===== src/rtl/alu_nibble_sequencer.sv =====
// alu_nibble_sequencer: sequences WIDTH-bit AND/OR/ADD/SUB/SLT through a shared 4-bit ALU slice,
// one nibble per cycle LSB first, with valid/ready request and response handshakes.
module alu_nibble_sequencer #(
    parameter int WIDTH = 16
) (
    input  logic             clk,
    input  logic             rst_n,
    input  logic             req_valid,
    output logic             req_ready,
    input  logic [2:0]       req_op,
    input  logic [WIDTH-1:0] req_a,
    input  logic [WIDTH-1:0] req_b,
    input  logic             req_cin,
    output logic             rsp_valid,
    input  logic             rsp_ready,
    output logic [WIDTH-1:0] rsp_result,
    output logic             rsp_cout,
    output logic             rsp_illegal,
    output logic [3:0]       alu_a,
    output logic [3:0]       alu_b,
    output logic [2:0]       alu_op,
    output logic             alu_cin,
    input  logic [3:0]       alu_result,
    input  logic             alu_cout
);
    localparam int NIB = WIDTH / 4;
    localparam int IW = (NIB > 1) ? $clog2(NIB) : 1;
    localparam logic [IW-1:0] LAST = IW'(NIB - 1);
    typedef enum logic [1:0] {IDLE, RUN, DONE} state_t;
    state_t state;
    logic [WIDTH-1:0] a_q, b_q;
    logic [2:0] op_q;
    logic [IW-1:0] idx;
    logic [IW+1:0] base;
    logic carry, legal, less, run;
    assign base = {idx, 2'b00};
    assign run = state == RUN;
    assign legal = req_op inside {3'b000, 3'b001, 3'b010, 3'b110, 3'b111};
    assign req_ready = state == IDLE;
    assign alu_a = run ? a_q[base +: 4] : '0;
    assign alu_b = run ? b_q[base +: 4] : '0;
    assign alu_op = !run ? 3'b000 : (op_q == 3'b111) ? 3'b110 : op_q;
    assign alu_cin = run & carry;
    // signs differ: a is less exactly when negative; otherwise the sign of a-b decides
    assign less = (a_q[WIDTH-1] != b_q[WIDTH-1]) ? a_q[WIDTH-1] : alu_result[3];
    always_ff @(posedge clk or negedge rst_n) begin
        if (!rst_n) begin
            state       <= IDLE;
            a_q         <= '0;
            b_q         <= '0;
            op_q        <= '0;
            idx         <= '0;
            carry       <= 1'b0;
            rsp_result  <= '0;
            rsp_cout    <= 1'b0;
            rsp_illegal <= 1'b0;
            rsp_valid   <= 1'b0;
        end else begin
            case (state)
                IDLE: if (req_valid) begin
                    a_q         <= req_a;
                    b_q         <= req_b;
                    op_q        <= req_op;
                    idx         <= '0;
                    carry       <= (req_op == 3'b010) ? req_cin : req_op[2];
                    rsp_result  <= '0;
                    rsp_cout    <= 1'b0;
                    rsp_illegal <= !legal;
                    rsp_valid   <= !legal;
                    state       <= legal ? RUN : DONE;
                end
                RUN: begin
                    rsp_result[base +: 4] <= alu_result;
                    carry <= alu_cout & op_q[1];
                    idx   <= idx + 1'b1;
                    if (idx == LAST) begin
                        state     <= DONE;
                        rsp_valid <= 1'b1;
                        rsp_cout  <= (op_q == 3'b111) ? 1'b0 : alu_cout & op_q[1];
                        if (op_q == 3'b111) rsp_result <= WIDTH'(less);
                    end
                end
                DONE: if (rsp_ready) begin
                    rsp_valid <= 1'b0;
                    state     <= IDLE;
                end
                default: state <= IDLE;
            endcase
        end
    end
endmodule


===== config.mk =====
export PLATFORM = ihp-sg13g2
export DESIGN_NAME = alu_nibble_sequencer
export DESIGN_NICKNAME = d
export VERILOG_FILES = /design/src/rtl/alu_nibble_sequencer.sv
export SDC_FILE = /design/constraint.sdc
export NUM_CORES = 1
export LEC_CHECK = 0
export BUFFER_PORTS_ARGS = -buffer_cell sg13g2_buf_2
export CAP_MARGIN = 20
export CORE_MARGIN = 20
export CORE_UTILIZATION = 30
export CTS_BUF_LIST = sg13g2_buf_2
export DETAILED_ROUTE_END_ITERATION = 12
export PLACE_DENSITY = 0.52
export SYNTH_ARGS = -nofsm -noshare
export SYNTH_HDL_FRONTEND = slang
export SYNTH_SLANG_ARGS = --single-unit
export TNS_END_PERCENT = 50

===== constraint.sdc =====
create_clock -name clk -period 0.9 [get_ports clk]
set_input_delay 0.135 -clock clk [delete_from_list [all_inputs] [get_ports clk]]
set_output_delay 0.135 -clock clk [all_outputs]
set_load 0.01 [all_outputs]

===== ihp-sg13g2_excerpts/config.mk =====
# Excerpt of ihp-sg13g2/config.mk
# A value set with ?= is a default, which the design's own settings replace.
export DONT_USE_CELLS += \
sg13g2_lgcp_1 \
sg13g2_sighold \
sg13g2_slgcp_1 \
sg13g2_dfrbp_2
export IO_PLACER_V ?= Metal2
export IO_PLACER_H ?= Metal3
export CORE_MARGIN ?= 17.5
export PLACE_DENSITY ?= 0.65
export MIN_ROUTING_LAYER    ?= Metal2
export MAX_ROUTING_LAYER    ?= Metal5

===== ihp-sg13g2_excerpts/tech.lef =====
# Excerpt of ihp-sg13g2/lef/sg13g2_tech.lef
LAYER Metal1
  TYPE ROUTING ;
  DIRECTION HORIZONTAL ;
  PITCH 0.42 ;
  WIDTH 0.16 ;
END Metal1
LAYER Metal2
  TYPE ROUTING ;
  DIRECTION VERTICAL ;
  PITCH 0.48 ;
  WIDTH 0.20 ;
END Metal2
LAYER Metal3
  TYPE ROUTING ;
  DIRECTION HORIZONTAL ;
  PITCH 0.42 ;
  WIDTH 0.20 ;
END Metal3
LAYER Metal4
  TYPE ROUTING ;
  DIRECTION VERTICAL ;
  PITCH 0.48 ;
  WIDTH 0.20 ;
END Metal4
LAYER Metal5
  TYPE ROUTING ;
  DIRECTION HORIZONTAL ;
  PITCH 0.42 ;
  WIDTH 0.20 ;
END Metal5
# Excerpt of ihp-sg13g2/lef/sg13g2_stdcell.lef
SITE CoreSite
  CLASS CORE ;
  SIZE 0.48 BY 3.78 ;
END CoreSite

===== ihp-sg13g2_excerpts/setRC.tcl =====
# Excerpt of ihp-sg13g2/setRC.tcl
# kohm/um and pF/um, for estimates until the routed wires are extracted.
set_layer_rc -layer Metal2 -resistance 2.53519E-03 -capacitance 1.69121E-04
set_layer_rc -layer Metal3 -resistance 1.54329E-03 -capacitance 1.82832E-04
set_layer_rc -layer Metal4 -resistance 6.31424E-04 -capacitance 1.66454E-04
set_layer_rc -layer Metal5 -resistance 6.84051E-04 -capacitance 8.57431E-05
set_wire_rc -signal -resistance 2.07259E-03 -capacitance 1.73072E-04
set_wire_rc -clock -resistance 2.48603E-03 -capacitance 1.44812E-04

===== ihp-sg13g2_excerpts/cells.lib =====
/* An excerpt, not the whole library; the values are those that the flow read. It holds, for a
   selection of cell families, the type with the most total area after synthesis. Some cells of the
   worst setup path after layout are included. Some of that path's arcs have their delay table, in
   full. Where several tables fit an arc's edges, the slowest sets its delay; tables that set no
   delay on this path are left out. The other tables are samples, cut to their first index points.
   Everything else is left out. */
/* ihp-sg13g2/lib/sg13g2_stdcell_typ_1p20V_25C.lib */
library (sg13g2_stdcell_typ_1p20V_25C) {
  delay_model : table_lookup;
  capacitive_load_unit (1,pf);
  leakage_power_unit : "1pW";
  time_unit : "1ns";
  voltage_unit : "1V";
  input_threshold_pct_fall : 50;
  input_threshold_pct_rise : 50;
  nom_temperature : 25;
  nom_voltage : 1.2;
  output_threshold_pct_fall : 50;
  output_threshold_pct_rise : 50;
  slew_lower_threshold_pct_fall : 20;
  slew_lower_threshold_pct_rise : 20;
  slew_upper_threshold_pct_fall : 80;
  slew_upper_threshold_pct_rise : 80;
  operating_conditions (sg13g2_stdcell_typ_1p20V_25C) {
    process : 1;
    temperature : 25;
    voltage : 1.2;
  }
  power_lut_template (POWER_7x7ds1) {
    variable_1 : input_transition_time;
    variable_2 : total_output_net_capacitance;
  }
  lu_table_template (TIMING_DELAY_7x7ds1) {
    variable_1 : input_net_transition;
    variable_2 : total_output_net_capacitance;
  }
  power_lut_template (passive_POWER_7x1ds1) {
    variable_1 : input_transition_time;
  }
  cell (sg13g2_a21oi_1) {
    area : 9.072;
    pin (Y) {
      direction : "output";
      function : "!((A1*A2)+B1)";
      max_capacitance : 0.3;
      timing () {
        related_pin : "B1";
        timing_sense : negative_unate;
        timing_type : combinational;
        when : "(A1 * !A2)";
        cell_rise (TIMING_DELAY_7x7ds1) {
          index_1 ("0.0186, 0.0966, 0.174, 0.3294, 0.6408, 1.263, 2.5074");
          index_2 ("0.001, 0.0234, 0.039, 0.0648, 0.108, 0.18, 0.3");
          values ( \
            "0.0442518, 0.177882, 0.26846, 0.41776, 0.667508, 1.08338, 1.7764", \
            "0.0714742, 0.213119, 0.303945, 0.453705, 0.703854, 1.11994, 1.81422", \
            "0.0880628, 0.246723, 0.338496, 0.488213, 0.738568, 1.15557, 1.84807", \
            "0.110441, 0.306734, 0.407092, 0.56081, 0.811394, 1.22783, 1.92065", \
            "0.141166, 0.397947, 0.520893, 0.695059, 0.958079, 1.3774, 2.0701", \
            "0.181362, 0.523613, 0.681658, 0.900786, 1.2082, 1.66193, 2.36418", \
            "0.233712, 0.687653, 0.901985, 1.1898, 1.58521, 2.13159, 2.91669" \
          );
        }
      }
    }
    pin (A1) {
      direction : "input";
      capacitance : 0.00301392;
    }
    pin (A2) {
      direction : "input";
      capacitance : 0.00304949;
    }
    pin (B1) {
      direction : "input";
      capacitance : 0.00287829;
    }
  }
  cell (sg13g2_dfrbpq_1) {
    area : 48.9888;
    cell_leakage_power : 510.516;
    pin (Q) {
      direction : "output";
      function : "IQ";
      max_capacitance : 0.3;
    }
    pin (CLK) {
      direction : "input";
      capacitance : 0.00276968;
      internal_power () {
        rise_power (passive_POWER_7x1ds1) {
          index_1 ("0.0186, 0.0966, 0.174");
          values ( \
            "0.0110468, 0.0106605, 0.0106869" \
          );
        }
      }
    }
    pin (D) {
      direction : "input";
      capacitance : 0.00141962;
    }
    pin (RESET_B) {
      direction : "input";
      capacitance : 0.00508666;
    }
    ff (IQ,IQN) {
      clear : "RESET_B'";
      clocked_on : "CLK";
      next_state : "D";
    }
  }
  cell (sg13g2_dfrbpq_2) {
    area : 50.8032;
    pin (Q) {
      direction : "output";
      function : "IQ";
      max_capacitance : 0.6;
      timing () {
        related_pin : "CLK";
        timing_sense : non_unate;
        timing_type : rising_edge;
        cell_rise (TIMING_DELAY_7x7ds1) {
          index_1 ("0.0186, 0.0966, 0.174, 0.3294, 0.6408, 1.263, 2.5074");
          index_2 ("0.001, 0.0468, 0.078, 0.1296, 0.216, 0.36, 0.6");
          values ( \
            "0.167479, 0.239245, 0.282804, 0.354412, 0.474129, 0.673521, 1.006", \
            "0.205028, 0.276785, 0.320311, 0.392013, 0.511729, 0.711206, 1.04357", \
            "0.230715, 0.302456, 0.345941, 0.417511, 0.537241, 0.736556, 1.0695", \
            "0.269105, 0.340814, 0.384362, 0.455974, 0.575667, 0.774967, 1.10725", \
            "0.3243, 0.396061, 0.439583, 0.511148, 0.630938, 0.830225, 1.16242", \
            "0.400433, 0.47233, 0.515871, 0.587529, 0.707205, 0.906748, 1.23883", \
            "0.502744, 0.575123, 0.618683, 0.690349, 0.810033, 1.00941, 1.34157" \
          );
        }
      }
    }
    pin (CLK) {
      direction : "input";
      capacitance : 0.00277906;
    }
    pin (D) {
      direction : "input";
      capacitance : 0.00142328;
    }
    pin (RESET_B) {
      direction : "input";
      capacitance : 0.00513072;
    }
    ff (IQ,IQN) {
      clear : "RESET_B'";
      clocked_on : "CLK";
      next_state : "D";
    }
  }
  cell (sg13g2_mux2_1) {
    area : 18.144;
    cell_leakage_power : 246.339;
    pin (X) {
      direction : "output";
      function : "(!S*A0)+(S*A1)";
      max_capacitance : 0.3;
      internal_power () {
        related_pin : "S";
        rise_power (POWER_7x7ds1) {
          index_1 ("0.0186, 0.0966");
          index_2 ("0.001, 0.0234, 0.039");
          values ( \
            "0.00907677, 0.00945737, 0.00948487", \
            "0.00898543, 0.00934673, 0.00940513" \
          );
        }
      }
    }
    pin (A0) {
      direction : "input";
      capacitance : 0.00278055;
    }
    pin (A1) {
      direction : "input";
      capacitance : 0.00288461;
    }
    pin (S) {
      direction : "input";
      capacitance : 0.00505031;
    }
  }
  cell (sg13g2_nand2_1) {
    area : 7.2576;
    cell_leakage_power : 81.2456;
    pin (Y) {
      direction : "output";
      function : "!(A*B)";
      max_capacitance : 0.3;
    }
    pin (A) {
      direction : "input";
      capacitance : 0.00288593;
    }
    pin (B) {
      direction : "input";
      capacitance : 0.00297812;
    }
  }
  cell (sg13g2_o21ai_1) {
    area : 9.072;
    cell_leakage_power : 126.64;
    pin (Y) {
      direction : "output";
      function : "!((A1+A2)*B1)";
      max_capacitance : 0.3;
    }
    pin (A1) {
      direction : "input";
      capacitance : 0.00337155;
    }
    pin (A2) {
      direction : "input";
      capacitance : 0.0033406;
    }
    pin (B1) {
      direction : "input";
      capacitance : 0.00320963;
    }
  }
}

* The excerpt's cells in the synthesized netlist
** Cells by type
- dfrbpq_1 :: count 59, area 2890.3 sq um
- mux2_1 :: count 38, area 689.5 sq um
- o21ai_1 :: count 21, area 190.5 sq um
- nand2_1 :: count 21, area 152.4 sq um
- a21oi_1 :: count 10, area 90.7 sq um
- types not in the excerpt (21) :: count 81, area 954.3 sq um
- all cells :: count 230, area 4967.8 sq um

* Cell delays on the worst setup path of the routed design
Loads are pin plus wire capacitance. Wire resistance can move a delay away from a plain table lookup.
** Launch
- Kind :: reg-to-output
- Launch clock arrival :: 0.3220 ns
** Arcs
- dfrbpq_2 :: timing arc CLK to Q, transitions rise to rise, input wire delay 0.0000 ns, slew at the input 0.0556 ns, load 0.0111 pF, cell delay 0.2010 ns, output arrival 0.5230 ns
- buf_2 :: timing arc A to X, transitions rise to rise, input wire delay 0.0000 ns, slew at the input 0.0366 ns, load 0.0099 pF, cell delay 0.0784 ns, output arrival 0.6014 ns
- buf_8 :: timing arc A to X, transitions rise to rise, input wire delay 0.0001 ns, slew at the input 0.0318 ns, load 0.0102 pF, cell delay 0.0659 ns, output arrival 0.6674 ns
- nand2b_2 :: timing arc B to Y, transitions rise to fall, input wire delay 0.0001 ns, slew at the input 0.0193 ns, load 0.0124 pF, cell delay 0.0530 ns, output arrival 0.7205 ns
- buf_8 :: timing arc A to X, transitions fall to fall, input wire delay 0.0001 ns, slew at the input 0.0505 ns, load 0.0167 pF, cell delay 0.0838 ns, output arrival 0.8044 ns
- a21oi_1 :: timing arc B1 to Y, transitions fall to rise, input wire delay 0.0002 ns, slew at the input 0.0228 ns, load 0.0031 pF, cell delay 0.0585 ns, output arrival 0.8630 ns
- and2_1 :: timing arc A to X, transitions rise to rise, input wire delay 0.0000 ns, slew at the input 0.0553 ns, load 0.0053 pF, cell delay 0.0946 ns, output arrival 0.9577 ns
- buf_2 :: timing arc A to X, transitions rise to rise, input wire delay 0.0001 ns, slew at the input 0.0351 ns, load 0.0130 pF, cell delay 0.0824 ns, output arrival 1.0402 ns
** End of the path
- Arrival :: 1.0404 ns
- Required time :: 0.7650 ns
- Setup slack :: -0.2754 ns

==> reports/results.ini <==
[synthesis]
synth_cell_types=26
ys.warnings.count=1
syn_nets=275
synth_area_mm2=0.00497
syn_area_per_cell_um2=21.6
netlist_instances=230
synth_seq_area_share=0.582
synth_seq_cells=59

[finish]
area_growth_pct=44.4
instances_no_fill=421
drive_above_1_share=0.368
n_antenna_cell=0
fin_nets=463
final_cell_mix=buf_2 (113), dfrbpq_1 (56), dlygate4sd3_1 (41), mux2_1 (38), inv_1 (26)
final_common_cell=buf_2
fin_util=0.449
fill_cells=947

[drt]
wl_metal3_um=5180
dr.pass1.iters=4
drtIter0Drc=79
vias_per_cell=5.24
drt-metal2-wl_um=5630
totalWireLength_um=10900
wl_per_cell_um=25.8
num_vias=2206
ant_nets=0
drc=0
dr_wl_metal4_um=62

[setup_path]
r2r_cells=8
reg2reg_slack_ns=-0.12
cp.arrival_ns=1.04
path_class=flop to output pin
start_kind=flop
cp_data_required_time_ns=0.76
end_kind=output pin
reg2reg_to=rsp_cout
regToRegStartpoint=state[0]
crit_path_start=state[0]
worst-path-max-fanout=3

[global_routing]
grt_pass1_vias=2553
grt.overflow.total=0
globalRouteTotalUtil=0.0539
grt_max_degree=17
antenna_found_initial=0
grt_pass1_wl_um=16800

[floorplan]
start_util=0.311
taps=0
row_count=33
fp.dieH_um=169
die_x_um=169
core_mm2=0.0160
ioPinCount=77
dieArea_mm2=0.0285

[cts]
clock_sinks=59
cts_buffers=17
clk_latency_ns=0.33
root_buffer=buf_2
htree_levels=4
clk_pin_slew_ns=0.06
clock_path_buffers=2
tritoncts=done

[timing]
tightestPinTransition_ns=0.180
fin_setup_tns_ns=-5.94
finClkSkew_ns=0.00821
max_freq_ghz=0.851
hold_viol_final=0
setup_viol=65
slew_viol_final=0
hold_ws_ns=0.113
drv_fanout=1
timing.final.ws_setup_ns=-0.275
finalCriticalPeriod_ns=1.18
slew_headroom=0.928
rsz0062_at_grt=yes
finalCritPeriodShare=1.31

[run]
drv_cap=0

[power_and_ir_drop]
vdd_drop_max_mv=25.4
p_per_area_mw_per_mm2=1520
p_leak_nw=606

[worst_hold_path]
hold_path.class=input port to asynchronous set/reset pin

[placement]
port_buffers=76
dp.cells=341
post-place-ws_ns=-0.0857
place_congestion=0.533
dp_hpwl_um=8090

[status]
status=finished with violations
violations=max-fanout violations, negative setup slack

-- per-layer routing --
layer | global-route usage | share of wire | vias to the layer above
Metal4 | 0 | 0.0057 | 0
Metal5 | 0 | 0 | -
Metal2 | 0.129 | 0.52 | 972
Metal1 | - | - | 1219
Metal3 | 0.0914 | 0.48 | 15
-- critical path, cell delays in order (launching register included) --
cell,delay (ns)
dfrbpq_2,0.20
buf_2,0.08
buf_8,0.07
nand2b_2,0.05
buf_8,0.08
a21oi_1,0.06
and2_1,0.09
buf_2,0.08
-- through the flow --
| stage | power (W) | instance area (um2) |
|---|---|---|
| 6_report | 0.0109 | 7170 |
| 5_1_grt | 0.0115 | 7170 |
| 4_1_cts | 0.0108 | 7050 |
| 3_5_place_dp | 0.00938 | 6030 |
| 3_3_place_gp | 0.00935 | 6030 |
| 2_1_floorplan | 0.00795 | 4970 |
-- flip-flops by register name (all words and copies together), names as in the netlist --
name         count
a_q             16
b_q             16
carry            1
idx              2
op_q             3
rsp_cout         1
rsp_illegal      1
rsp_result      16
rsp_valid        1
state            2
-- Yosys cell counts, drive strengths merged --
master | count | area (um2)
buf | 10 | 127
nor2b | 5 | 49.0
a221oi | 1 | 14.5
o21ai | 21 | 191
and2 | 14 | 127
or2 | 2 | 18.1
dfrbpq | 59 | 2890
nand2 | 21 | 152
nor3 | 1 | 9.07
and3 | 2 | 25.4
nand2b | 4 | 41.7
inv | 21 | 114
nand4 | 1 | 10.9
mux2 | 39 | 709
nor2 | 7 | 54.4
mux4 | 8 | 305
a22oi | 1 | 10.8
a21oi | 10 | 90.7
nand3 | 3 | 27.2
-- logic make-up after synthesis --
logic type,synth area share
compound gates,0.0617
simple gates,0.104
buf+inv,0.0486
mux,0.204
flops,0.582
-- worst max-delay path by stage --
stage | endpoint | cells after the start
2_1_floorplan | op_q[1] | 6
3_3_place_gp | b_q[13] | 5
3_5_place_dp | rsp_result[9] | 3
4_1_cts | alu_op[1] | 5
5_1_grt | alu_op[1] | 5
6_report | alu_op[0] | 7
-- report_power, final --
group | total [W] | switching, W | internal (W)
registers | 0.00569 | 0.000446 | 0.00525
logic | 0.00418 | 0.00167 | 0.00251
clock network | 0.00101 | 0.000625 | 0.000382
-- layout make-up --
class                      count  area (um2)  area share
sequential                    59        2900       0.404
timing repair buffer         179        2070       0.288
multi-input combinational    140        1910       0.267
clock buffer                  17         154      0.0215
inverter                      21         114      0.0159
clock inverter                 5        27.2     0.00379
-- what timing repair did --
action	4_1_cts	5_1_grt
hold buffers	40	1
pin swaps	8	18
setup buffers	15	6
gates cloned	0	0
endpoints found under the setup margin	66	71
endpoints found under the hold margin	47	1
resized for setup	19	20
Note: power is estimated with default switching activity, not from simulation.
